**src/rtl/dlx_ifetch.sv**
```systemverilog
`default_nettype none
// ============================================================================
// Module   : dlx_ifetch
// Purpose  : Instruction-fetch controller for the non-pipelined DLX. Holds the
//            PC, reads one instruction word per request from instruction
//            memory, presents it to the IR with a one-cycle IRload strobe and
//            reports timeout / misaligned-PC errors.
// Revision : 1.0 - initial release
// ============================================================================
module dlx_ifetch #(
  parameter logic [31:0] RESET_PC = 32'h0000_0000,
  parameter int          MAX_WAIT = 15
) (
  input  logic        clock,
  input  logic        reset,
  input  logic        fetch_req,
  input  logic        pc_load,
  input  logic [31:0] pc_in,
  output logic [31:0] mem_addr,
  output logic        mem_rd,
  input  logic        mem_ready,
  input  logic [31:0] mem_rdata,
  output logic [31:0] data_bus,
  output logic        IRload,
  output logic [31:0] pc,
  output logic [31:0] npc,
  output logic        fetch_done,
  output logic        fetch_err,
  output logic [1:0]  err_code
);

  localparam logic [1:0] ST_IDLE = 2'd0;
  localparam logic [1:0] ST_REQ  = 2'd1;
  localparam logic [1:0] ST_LOAD = 2'd2;
  localparam logic [1:0] ST_ERR  = 2'd3;

  localparam logic [1:0] ERR_NONE     = 2'b00;
  localparam logic [1:0] ERR_TIMEOUT  = 2'b01;
  localparam logic [1:0] ERR_MISALIGN = 2'b10;

  // Wait counter is 8 bits wide, enough for the full 1..255 range of MAX_WAIT.
  localparam logic [7:0] WAIT_LIMIT = 8'(MAX_WAIT);

  logic [1:0]  state;
  logic [1:0]  state_nxt;
  logic [7:0]  wait_cnt;
  logic [31:0] ir_word;
  logic        misaligned;
  logic        wait_expired;

  assign misaligned   = (pc[1:0] != 2'b00);
  assign wait_expired = (wait_cnt == WAIT_LIMIT);
  assign npc          = pc + 32'd4;

  // State register; reset aborts any fetch in progress.
  always_ff @(posedge clock) begin
    if (!reset) begin
      state <= ST_IDLE;
    end else begin
      state <= state_nxt;
    end
  end

  // Next-state logic; pc_load wins over fetch_req in IDLE.
  always_comb begin
    state_nxt = state;
    case (state)
      ST_IDLE: begin
        if (pc_load) begin
          state_nxt = ST_IDLE;
        end else if (fetch_req) begin
          state_nxt = misaligned ? ST_ERR : ST_REQ;
        end
      end
      ST_REQ: begin
        if (mem_ready) begin
          state_nxt = ST_LOAD;
        end else if (wait_expired) begin
          state_nxt = ST_ERR;
        end
      end
      ST_LOAD: state_nxt = ST_IDLE;
      ST_ERR: begin
        if (pc_load) begin
          state_nxt = ST_IDLE;
        end
      end
      default: state_nxt = ST_IDLE;
    endcase
  end

  // Datapath registers: PC, wait counter, captured instruction and error code.
  always_ff @(posedge clock) begin
    if (!reset) begin
      pc       <= RESET_PC;
      wait_cnt <= 8'd0;
      ir_word  <= 32'd0;
      err_code <= ERR_NONE;
    end else begin
      case (state)
        ST_IDLE: begin
          if (pc_load) begin
            pc <= pc_in;
          end else if (fetch_req) begin
            wait_cnt <= 8'd0;
            if (misaligned) begin
              err_code <= ERR_MISALIGN;
            end
          end
        end
        ST_REQ: begin
          if (mem_ready) begin
            ir_word <= mem_rdata;
          end else if (wait_expired) begin
            err_code <= ERR_TIMEOUT;
          end else begin
            wait_cnt <= wait_cnt + 8'd1;
          end
        end
        ST_LOAD: begin
          pc <= pc + 32'd4;
        end
        ST_ERR: begin
          if (pc_load) begin
            pc       <= pc_in;
            err_code <= ERR_NONE;
          end
        end
        default: ;
      endcase
    end
  end

  // Outputs decoded from state only, so mem_ready never reaches IRload directly.
  always_comb begin
    mem_rd     = (state == ST_REQ);
    mem_addr   = (state == ST_REQ) ? pc : 32'd0;
    IRload     = (state == ST_LOAD);
    fetch_done = (state == ST_LOAD);
    data_bus   = (state == ST_LOAD) ? ir_word : 32'd0;
    fetch_err  = (state == ST_ERR);
  end

endmodule
`default_nettype wire
```
**config.mk**
```make
export PLATFORM = asap7
export DESIGN_NAME = dlx_ifetch
export DESIGN_NICKNAME = d
export VERILOG_FILES = /design/src/rtl/dlx_ifetch.sv
export SDC_FILE = /design/constraint.sdc
export NUM_CORES = 1
export LEC_CHECK = 0
export BUFFER_PORTS_ARGS = -buffer_cell BUFx2_ASAP7_75t_R
export CAP_MARGIN = 10
export CORE_ASPECT_RATIO = 0.75
export CORE_MARGIN = 1.5
export CORE_UTILIZATION = 55
export CORNER = TC
export DETAILED_ROUTE_END_ITERATION = 7
export GPL_TIMING_DRIVEN = 0
export PLACE_DENSITY = 0.88
export SETUP_SLACK_MARGIN = 30.0
export SLEW_MARGIN = 20
export SYNTH_ARGS = -nofsm -noshare
export SYNTH_HDL_FRONTEND = slang
export SYNTH_SLANG_ARGS = --single-unit
```
**constraint.sdc**
```tcl
# times in ps, capacitances in fF
create_clock -name clock -period 1130 [get_ports clock]
set_input_delay 339 -clock clock [delete_from_list [all_inputs] [get_ports clock]]
set_output_delay 339 -clock clock [all_outputs]
set_load 1 [all_outputs]
```
==> results of run 1 <==
[layer usage]
metal	global-route usage, %	share of wire [%]	up-vias
M7	0	0	-
M1	-	-	2372
M3	23.0	44	678
M2	28.3	34	3245
M4	4.29	15	176
M5	5.00	6.9	0
M6	0	0	0
[cell families (layout without fill, tap and decap cells)]
logic type	after synthesis	count (layout)	synth area share [%]
AND/OR/NAND/NOR	234	234	31.3
buffers and inverters	89	305	7.70
flip-flops	76	76	32.9
AO/OA/AOI/OAI	138	138	22.1
XOR/XNOR	25	25	5.95
[tightest hold or removal path: stages, from the launching register on]
cell and delay (ps):
DFFHQNx1 51, INVx1 12, OAI21x1 9, AOI21x1 9
[stage by stage]
| step | setup WS (ps) | utilization, % | hold WS, ps | std cells |
|---|---|---|---|---|
| after floorplan | 481 | - | 64.9 | 562 |
| after detailed placement | 436 | 69.8 | 66.3 | 833 |
| final | 362 | 71.6 | 65.6 | 848 |
| after CTS | 366 | 71.6 | 66.3 | 848 |
| after global placement | 439 | 69.8 | 63.5 | 833 |
| after global routing | 347 | 71.6 | 69.4 | 848 |
[how the worst max path moves through the flow]
stage	endpoint	cells after the start	slack, ps
2_1_floorplan	npc[28]	6	481
3_3_place_gp	npc[28]	7	439
3_5_place_dp	npc[28]	7	436
4_1_cts	npc[28]	7	366
5_1_grt	data_bus[12]	7	347
6_report	npc[28]	7	362
[where the power goes]
| part | switching [mW] | leakage (nW) | internal (mW) |
|---|---|---|---|
| clock | 0.0287 | 2.92 | 0.0361 |
| combinational | 0.0290 | 61.7 | 0.0293 |
| sequential | 0.00625 | 16.9 | 0.0869 |
| total | 0.0640 | 81.6 | 0.152 |
[state kept, by name, summed over array words and instances (netlist names)]
| register | count |
|---|---|
| pc | 32 |
| ir_word | 32 |
| wait_cnt | 8 |
| err_code | 2 |
| state | 2 |
[area by class of cell]
class,count,area (um^2)
multi-input combinational,397,40.1
fill,630,34.2
sequential,76,22.2
timing repair buffer,201,14.7
buffer,44,3.22
clock buffer,14,2.08
tap,70,2.04
inverter,45,1.97
clock inverter,1,0.0729
[cell usage in the layout (no fill, tap or decap)]
master / instances
AO21x1: 46
BUFx24: 1
XOR2x2: 4
BUFx10: 3
OA211x2: 49
AO221x1: 1
AND3x1: 49
XNOR2x2: 21
OR2x2: 11
OR5x1: 4
INVx1: 45
AOI21x1: 9
AND5x1: 2
OAI21x1: 11
AOI211x1: 3
AND2x2: 19
OR3x1: 37
AND4x1: 7
NOR3x1: 1
BUFx4: 9
AO22x1: 4
OA31x2: 1
NOR2x1: 39
OA21x2: 14
NAND2x1: 48
BUFx4f: 1
BUFx2: 244
BUFx3: 1
DFFHQNx1: 76
OR4x1: 16
NAND3x1: 1
INVx3: 1
==> out/qor.txt, run 1 <==
Post-Syn Area per Cell -> 0.120 um^2
Post-Syn Instances -> 562
n_diodes -> 0
die width -> 15.8 um
worst reg2reg startpoint -> pc[2]$_SDFFE_PN0P_
vias after detailed routing -> 6471
ranking of synthesized cells by area -> DFFHQNx1, OA211x2, AND3x1
worst-margin pin slew -> 119 ps
Clock Tree Buf Depth -> 2
Worst setup startpoint -> pc[2]$_SDFFE_PN0P_
# rows -> 35
critical path's largest stage delay -> 74 ps
Worst Reg2Reg Path Length in Cells -> 7
worst vdd ir -> 0.831 mV
global-route wire length before repair -> 3160 um
number of global-route vias before repair -> 5936
r2r setup slk -> 742 ps
CP max-delay cell -> DFFHQNx1
cts repair resizes -> 0
Crit path top cell by count -> OR4x1
placed inst area -> 84.1 um^2
post-synthesis sequential area ratio -> 32.9%
P_leak -> 81.6 nW
core area -> 120 um^2
Hold Crit Endpoint -> err_code[1]$_SDFFE_PN0P_
Worst EP required -> 791 ps
Worst setup SP type -> register
Power Total -> 0.216 mW
M4 WL -> 313 um
DR vias/cell -> 7.63
count leader, synth -> DFFHQNx1
power per cell area -> 2510 nW/um^2
port bufs -> 201
final hold violation count -> 0
largest net degree at the start of global routing -> 13
later-pin clock latency in the skew report -> 63 ps
worst reg2reg path endpoint -> pc[28]$_SDFFE_PN0P_
worst hold stages -> 3
CP arrival -> 429 ps
top-area cell type share of the netlist area -> 32.9%
M3 WL -> 917 um
Clock Skew -> 3.58 ps
Max Cap Viol -> 0
H-tree levels -> 3
status -> complete, no violations
initial detailed-routing violation count -> 155
Final setup viols -> 0
register bit count reported by yosys -> 76
Post-CTS Setup Bufs -> 0
Final Max Slew Viols -> 0
family with the most delay on the worst path -> simple AND/OR/NAND/NOR gates
CP Cell Sequence -> OR5x1, OR4x1, BUFx3, OR4x1, OAI21x1, AND2x2, BUFx2
CTS buffer count -> 9
Post-Syn Nets -> 631
Crit Path Category -> reg2out
clk sinks -> 76
Initial Util -> 56.0%
Final Critical Period -> 768 ps
GRT Total Usage -> 12.3%
gpl congestion -> 0.584
Layout area overhead -> 28.0%
Detail Route Antenna Nets -> 0
DRC -> 0
RSZ-0062 raised after global routing -> false
Netlist cell types -> 27
HP Class -> reg2reg
dominant cell type by area after synthesis -> DFFHQNx1
DIE AREA -> 199 um^2
critical-path maximum fanout -> 10
Synth async-reset ratio -> 0%
share of cells above drive strength 1 -> 48.7%
synth cell count leaders -> DFFHQNx1, AND3x1, OA211x2, NAND2x1, AO21x1
IO Pins -> 203
Buffers & Inverters on Critical Path -> 2
Hold Buf Count CTS -> 0
top_reg_cell synth -> DFFHQNx1
fmax -> 1300 MHz
wire per inst -> 2.44 um
Final nets -> 843
HPWL after detailed placement -> 1620 um
Critical Path Sink Type -> output port
synthesized area -> 67.4 um^2
worst hold start -> err_code[1]$_SDFFE_PN0P_
drt pass-1 iters -> 4
post-route cell area -> 86.3 um^2
gr ovfl total -> 0
CTS tree -> built
synth warn -> 1
Reg clk slew, reported paths -> 24 ps
Root Buffer -> BUFx4
setup tns final -> 0 ps
DRT Wirelength -> 2070 um
die height -> 12.6 um
M2 wire length -> 697 um
fin crit share -> 68.0%
Rel. slew slack -> 62.9%
No activity file was read; power rests on OpenSTA's default activity.
==> run 2: changes to the inputs <==
CORE_UTILIZATION = 51   (was 55)
PLACE_DENSITY = 0.83   (was 0.88)
clock period = 730 ps   (was 1130 ps; I/O delays follow)
==> run 2 against run 1 <==
Via count down 3.1%. Register-to-register slack worse by 400 ps. Global-route usage shrank 1.0 points. Combinational power is 55% higher. Design area grew 0.95%. Clock-buffer cell count grew 1. Critical path depth is the same. Critical endpoint unchanged. Routed wire length decreased by 2.4%. Clock skew up 0.41 ps. Worst setup slack lost 280 ps. Critical path type unchanged.
==> out/qor.txt, run 2 (synthesis gave the netlist of run 1 again) <==
Clock Tree Buf Depth -> 2
RSZ-0062 raised after global routing -> false
Worst setup SP type -> register
Rel. slew slack -> 61.5%
Final setup viols -> 0
die height -> 13.0 um
Post-CTS Setup Bufs -> 0
fmax -> 1540 MHz
later-pin clock latency in the skew report -> 64 ps
Worst EP required -> 511 ps
Final Critical Period -> 651 ps
die width -> 16.3 um
drt pass-1 iters -> 4
# rows -> 36
Detail Route Antenna Nets -> 0
Crit path top cell by count -> OR4x1
Hold Buf Count CTS -> 0
commonest non-fill, non-tap cell in the layout -> BUFx2
Layout area overhead -> 29.2%
Clock Skew -> 4.00 ps
power per cell area -> 4150 nW/um^2
CTS tree -> built
DR vias/cell -> 7.37
top flop regs -> ir_word: 32 flops, pc: 32 flops, wait_cnt: 8 flops
Fillers -> 690
CP Cell Sequence -> OR5x1, OR4x1, BUFx3, OR4x1, OAI21x1, AND2x2, BUFx2
P_leak -> 82.9 nW
GRT Total Usage -> 11.3%
Root Buffer -> BUFx4
M4 WL -> 255 um
Worst setup startpoint -> pc[2]$_SDFFE_PN0P_
number of global-route vias before repair -> 5799
n_diodes -> 0
M2 wire length -> 741 um
fin crit share -> 89.2%
Initial Util -> 52.4%
gr ovfl total -> 0
critical path's largest stage delay -> 75 ps
DRT Wirelength -> 2020 um
critical-path maximum fanout -> 10
worst reg2reg startpoint -> pc[2]$_SDFFE_PN0P_
vias after detailed routing -> 6272
CP arrival -> 432 ps
HP Class -> reg2reg
Final Max Slew Viols -> 0
M3 WL -> 883 um
share of cells above drive strength 1 -> 48.8%
worst vdd ir -> 1.60 mV
cts repair resizes -> 0
port bufs -> 201
global-route wire length before repair -> 3040 um
core area -> 129 um^2
IO Pins -> 203
status -> complete, no violations
setup tns final -> 0 ps
commonest cells after routing, fill and taps aside -> BUFx2, DFFHQNx1, AND3x1, OA211x2, NAND2x1
CP max-delay cell -> DFFHQNx1
CTS buffer count -> 9
Final nets -> 843
HPWL after detailed placement -> 1620 um
clk sinks -> 76
Crit Path Category -> reg2out
worst hold start -> err_code[1]$_SDFFE_PN0P_
Buffers & Inverters on Critical Path -> 2
Reg clk slew, reported paths -> 24 ps
DIE AREA -> 211 um^2
worst-margin pin slew -> 123 ps
Critical Path Sink Type -> output port
H-tree levels -> 3
DRC -> 0
wire per inst -> 2.38 um
Finished Core Util -> 67.7%
gpl congestion -> 0.599
largest net degree at the start of global routing -> 14
initial detailed-routing violation count -> 152
final hold violation count -> 0
family with the most delay on the worst path -> simple AND/OR/NAND/NOR gates
Max Cap Viol -> 0
## run 2: cell types whose count changed in the layout (fill, tap and decap cells not counted), sizes merged
cell	before	now
BUF	259	260
## run 2: worst paths after layout
| check | endpoint | slack (ps) | depth (start not counted) |
|---|---|---|---|
| setup / recovery | npc[28] | 79 | 7 |
| hold / removal | err_code[1]$_SDFFE_PN0P_ | 65 | 3 |
| hold reg to reg | err_code[1]$_SDFFE_PN0P_ | 65 | 3 |
| setup reg to reg | pc[27]$_SDFFE_PN0P_ | 338 | 7 |
## run 2: stage by stage
step	cells	hold slack [ps]	setup WS [ps]	total power, mW	area (um^2)
3_5_place_dp	835	64.3	156	0.238	84.2
4_1_cts	851	64.3	83.2	0.361	87.1
3_3_place_gp	835	63.9	159	0.237	84.2
5_1_grt	851	67.8	68.1	0.370	87.1
6_report	851	64.7	79.0	0.361	87.1
2_1_floorplan	562	64.9	201	0.208	67.4
## run 2: tightest hold or removal path: stages (launching register included)
cell,delay [ps]
DFFHQNx1,51
INVx1,12
OAI21x1,9
AOI21x1,8
## run 2: cell type report
class                      instances  area (um^2)  area share, %
buffer                            44         3.22           3.70
clock buffer                      15         2.84           3.27
clock inverter                     1       0.0729         0.0837
inverter                          45         1.97           2.26
multi-input combinational        397         40.1           46.0
sequential                        76         22.2           25.5
tap                               72         2.10           2.41
timing repair buffer             201         14.7           16.8
## run 2: where the power goes
group          leakage, nW  internal [mW]  switching (mW)
clock                 4.22         0.0805          0.0462
combinational         61.7         0.0453          0.0449
sequential            16.9          0.135         0.00930
total                 82.9          0.260           0.100
## run 2: per-layer routing
metal,track usage (%),part of all wire [%],vias up
M7,0,0,-
M5,4.86,7.0,2
M6,0,0,0
M2,25.2,37,3218
M4,4.21,13,150
M1,-,-,2373
M3,21.1,44,529
==> run 3: changes to the inputs <==
CAP_MARGIN = 20   (was 10)
PLACE_DENSITY = 0.92   (was 0.83)
==> run 3 against run 2 <==
Clock-buffer cell count shrank 6. Clock power fell by 33%. Critical endpoint unchanged. Critical path depth is the same. Critical path type unchanged. Sequential power hardly changed.
==> out/qor.txt, run 3 (synthesis gave the netlist of run 1 again) <==
Root Buffer -> BUFx4
Detail Route Antenna Nets -> 0
DP Worst Slack -> 156 ps
gpl congestion -> 0.581
Critical Path Sink Type -> output port
H-tree levels -> 3
Reg clk slew, reported paths -> 29 ps
commonest non-fill, non-tap cell in the layout -> BUFx2
vias after detailed routing -> 6517
Final Max Slew Viols -> 0
clk sinks -> 76
r2r setup slk -> 336 ps
Hold Buf Count CTS -> 0
DIE AREA -> 211 um^2
worst-margin pin slew -> 116 ps
port bufs -> 201
Fillers -> 636
wire per inst -> 2.44 um
share of cells above drive strength 1 -> 48.8%
Final nets -> 843
die width -> 16.3 um
Worst EP required -> 511 ps
P_leak -> 80.8 nW
n_diodes -> 0
initial detailed-routing violation count -> 150
number of global-route vias before repair -> 5956
Worst Reg2Reg Path Length in Cells -> 7
Layout area overhead -> 28.4%
global-route wire length before repair -> 3110 um
gr ovfl total -> 0
Worst setup SP type -> register
RSZ-0062 raised after global routing -> false
CP arrival -> 434 ps
Clock Skew -> 4.49 ps
top flop regs -> ir_word: 32 flops, pc: 32 flops, wait_cnt: 8 flops
footprint of the multi-input gates -> 40.1 um^2
# rows -> 36
Finished Core Util -> 67.3%
core area -> 129 um^2
IO Pins -> 203
Max Cap Viol -> 0
largest net degree at the start of global routing -> 17
Crit Path Category -> reg2out
final setup margin -> 76.7 ps
Final Critical Period -> 653 ps
later-pin clock latency in the skew report -> 66 ps
DRT Wirelength -> 2080 um
cts repair resizes -> 0
die height -> 13.0 um
commonest cells after routing, fill and taps aside -> BUFx2, DFFHQNx1, AND3x1, OA211x2, NAND2x1
Clock Tree Buf Depth -> 2
GRT Total Usage -> 11.5%
HP Class -> reg2reg
setup tns final -> 0 ps
post-route cell area -> 86.5 um^2
Final setup viols -> 0
fmax -> 1530 MHz
placed inst area -> 84.2 um^2
drt pass-1 iters -> 4
status -> complete, no violations
Rel. slew slack -> 63.7%
fin crit share -> 89.5%
worst hold stages -> 3
DRC -> 0
power per cell area -> 3690 nW/um^2
HPWL after detailed placement -> 1650 um
Initial Util -> 52.4%
CTS buffer count -> 9
critical-path maximum fanout -> 10
worst vdd ir -> 1.31 mV
Worst Hold Margin -> 65.0 ps
Sequential Area -> 22.2 um^2
DR vias/cell -> 7.66
Post-CTS Setup Bufs -> 0
final hold violation count -> 0
CTS tree -> built
==> run 3: metrics by stage <==
stage / std cells / total power, mW
finish: 851 / 0.319
global route: 851 / 0.326
CTS: 851 / 0.318
detailed placement: 835 / 0.239
global placement: 835 / 0.237
floorplan: 562 / 0.208
==> run 3: final timing paths <==
path / start / to
max: pc[2]$_SDFFE_PN0P_ / npc[28]
min: err_code[1]$_SDFFE_PN0P_ / err_code[1]$_SDFFE_PN0P_
max reg2reg: pc[2]$_SDFFE_PN0P_ / pc[27]$_SDFFE_PN0P_
min reg2reg: err_code[1]$_SDFFE_PN0P_ / err_code[1]$_SDFFE_PN0P_
==> run 3: cell type report <==
class,count,area share (%)
Timing Repair Buffer,201,16.9
Clock inverter,7,1.67
Tap cell,72,2.43
Buffer,44,3.72
Sequential cell,76,25.6
Inverter,45,2.28
Multi-Input combinational cell,397,46.3
Clock buffer,9,1.06
==> run 3: routing by layer <==
metal	up-vias	wire length, um	global-route usage [%]
M7	-	0	0
M6	0	0	0
M5	0	120	4.13
M4	145	348	5.68
M3	664	932	22.1
M2	3335	676	24.5
M1	2373	-	-
==> run 3: report_power, final <==
part | total (mW) | switching, mW | internal [mW]
sequential | 0.144 | 0.00968 | 0.134
combinational | 0.0902 | 0.0448 | 0.0453
clock | 0.0846 | 0.0552 | 0.0295
==> run 3: worst max-delay path, cell delays in order (launching register included) <==
cell      delay (ps)
DFFHQNx1          78
OR5x1             66
OR4x1             67
BUFx3             42
OR4x1             53
OAI21x1           19
AND2x2            23
BUFx2             19
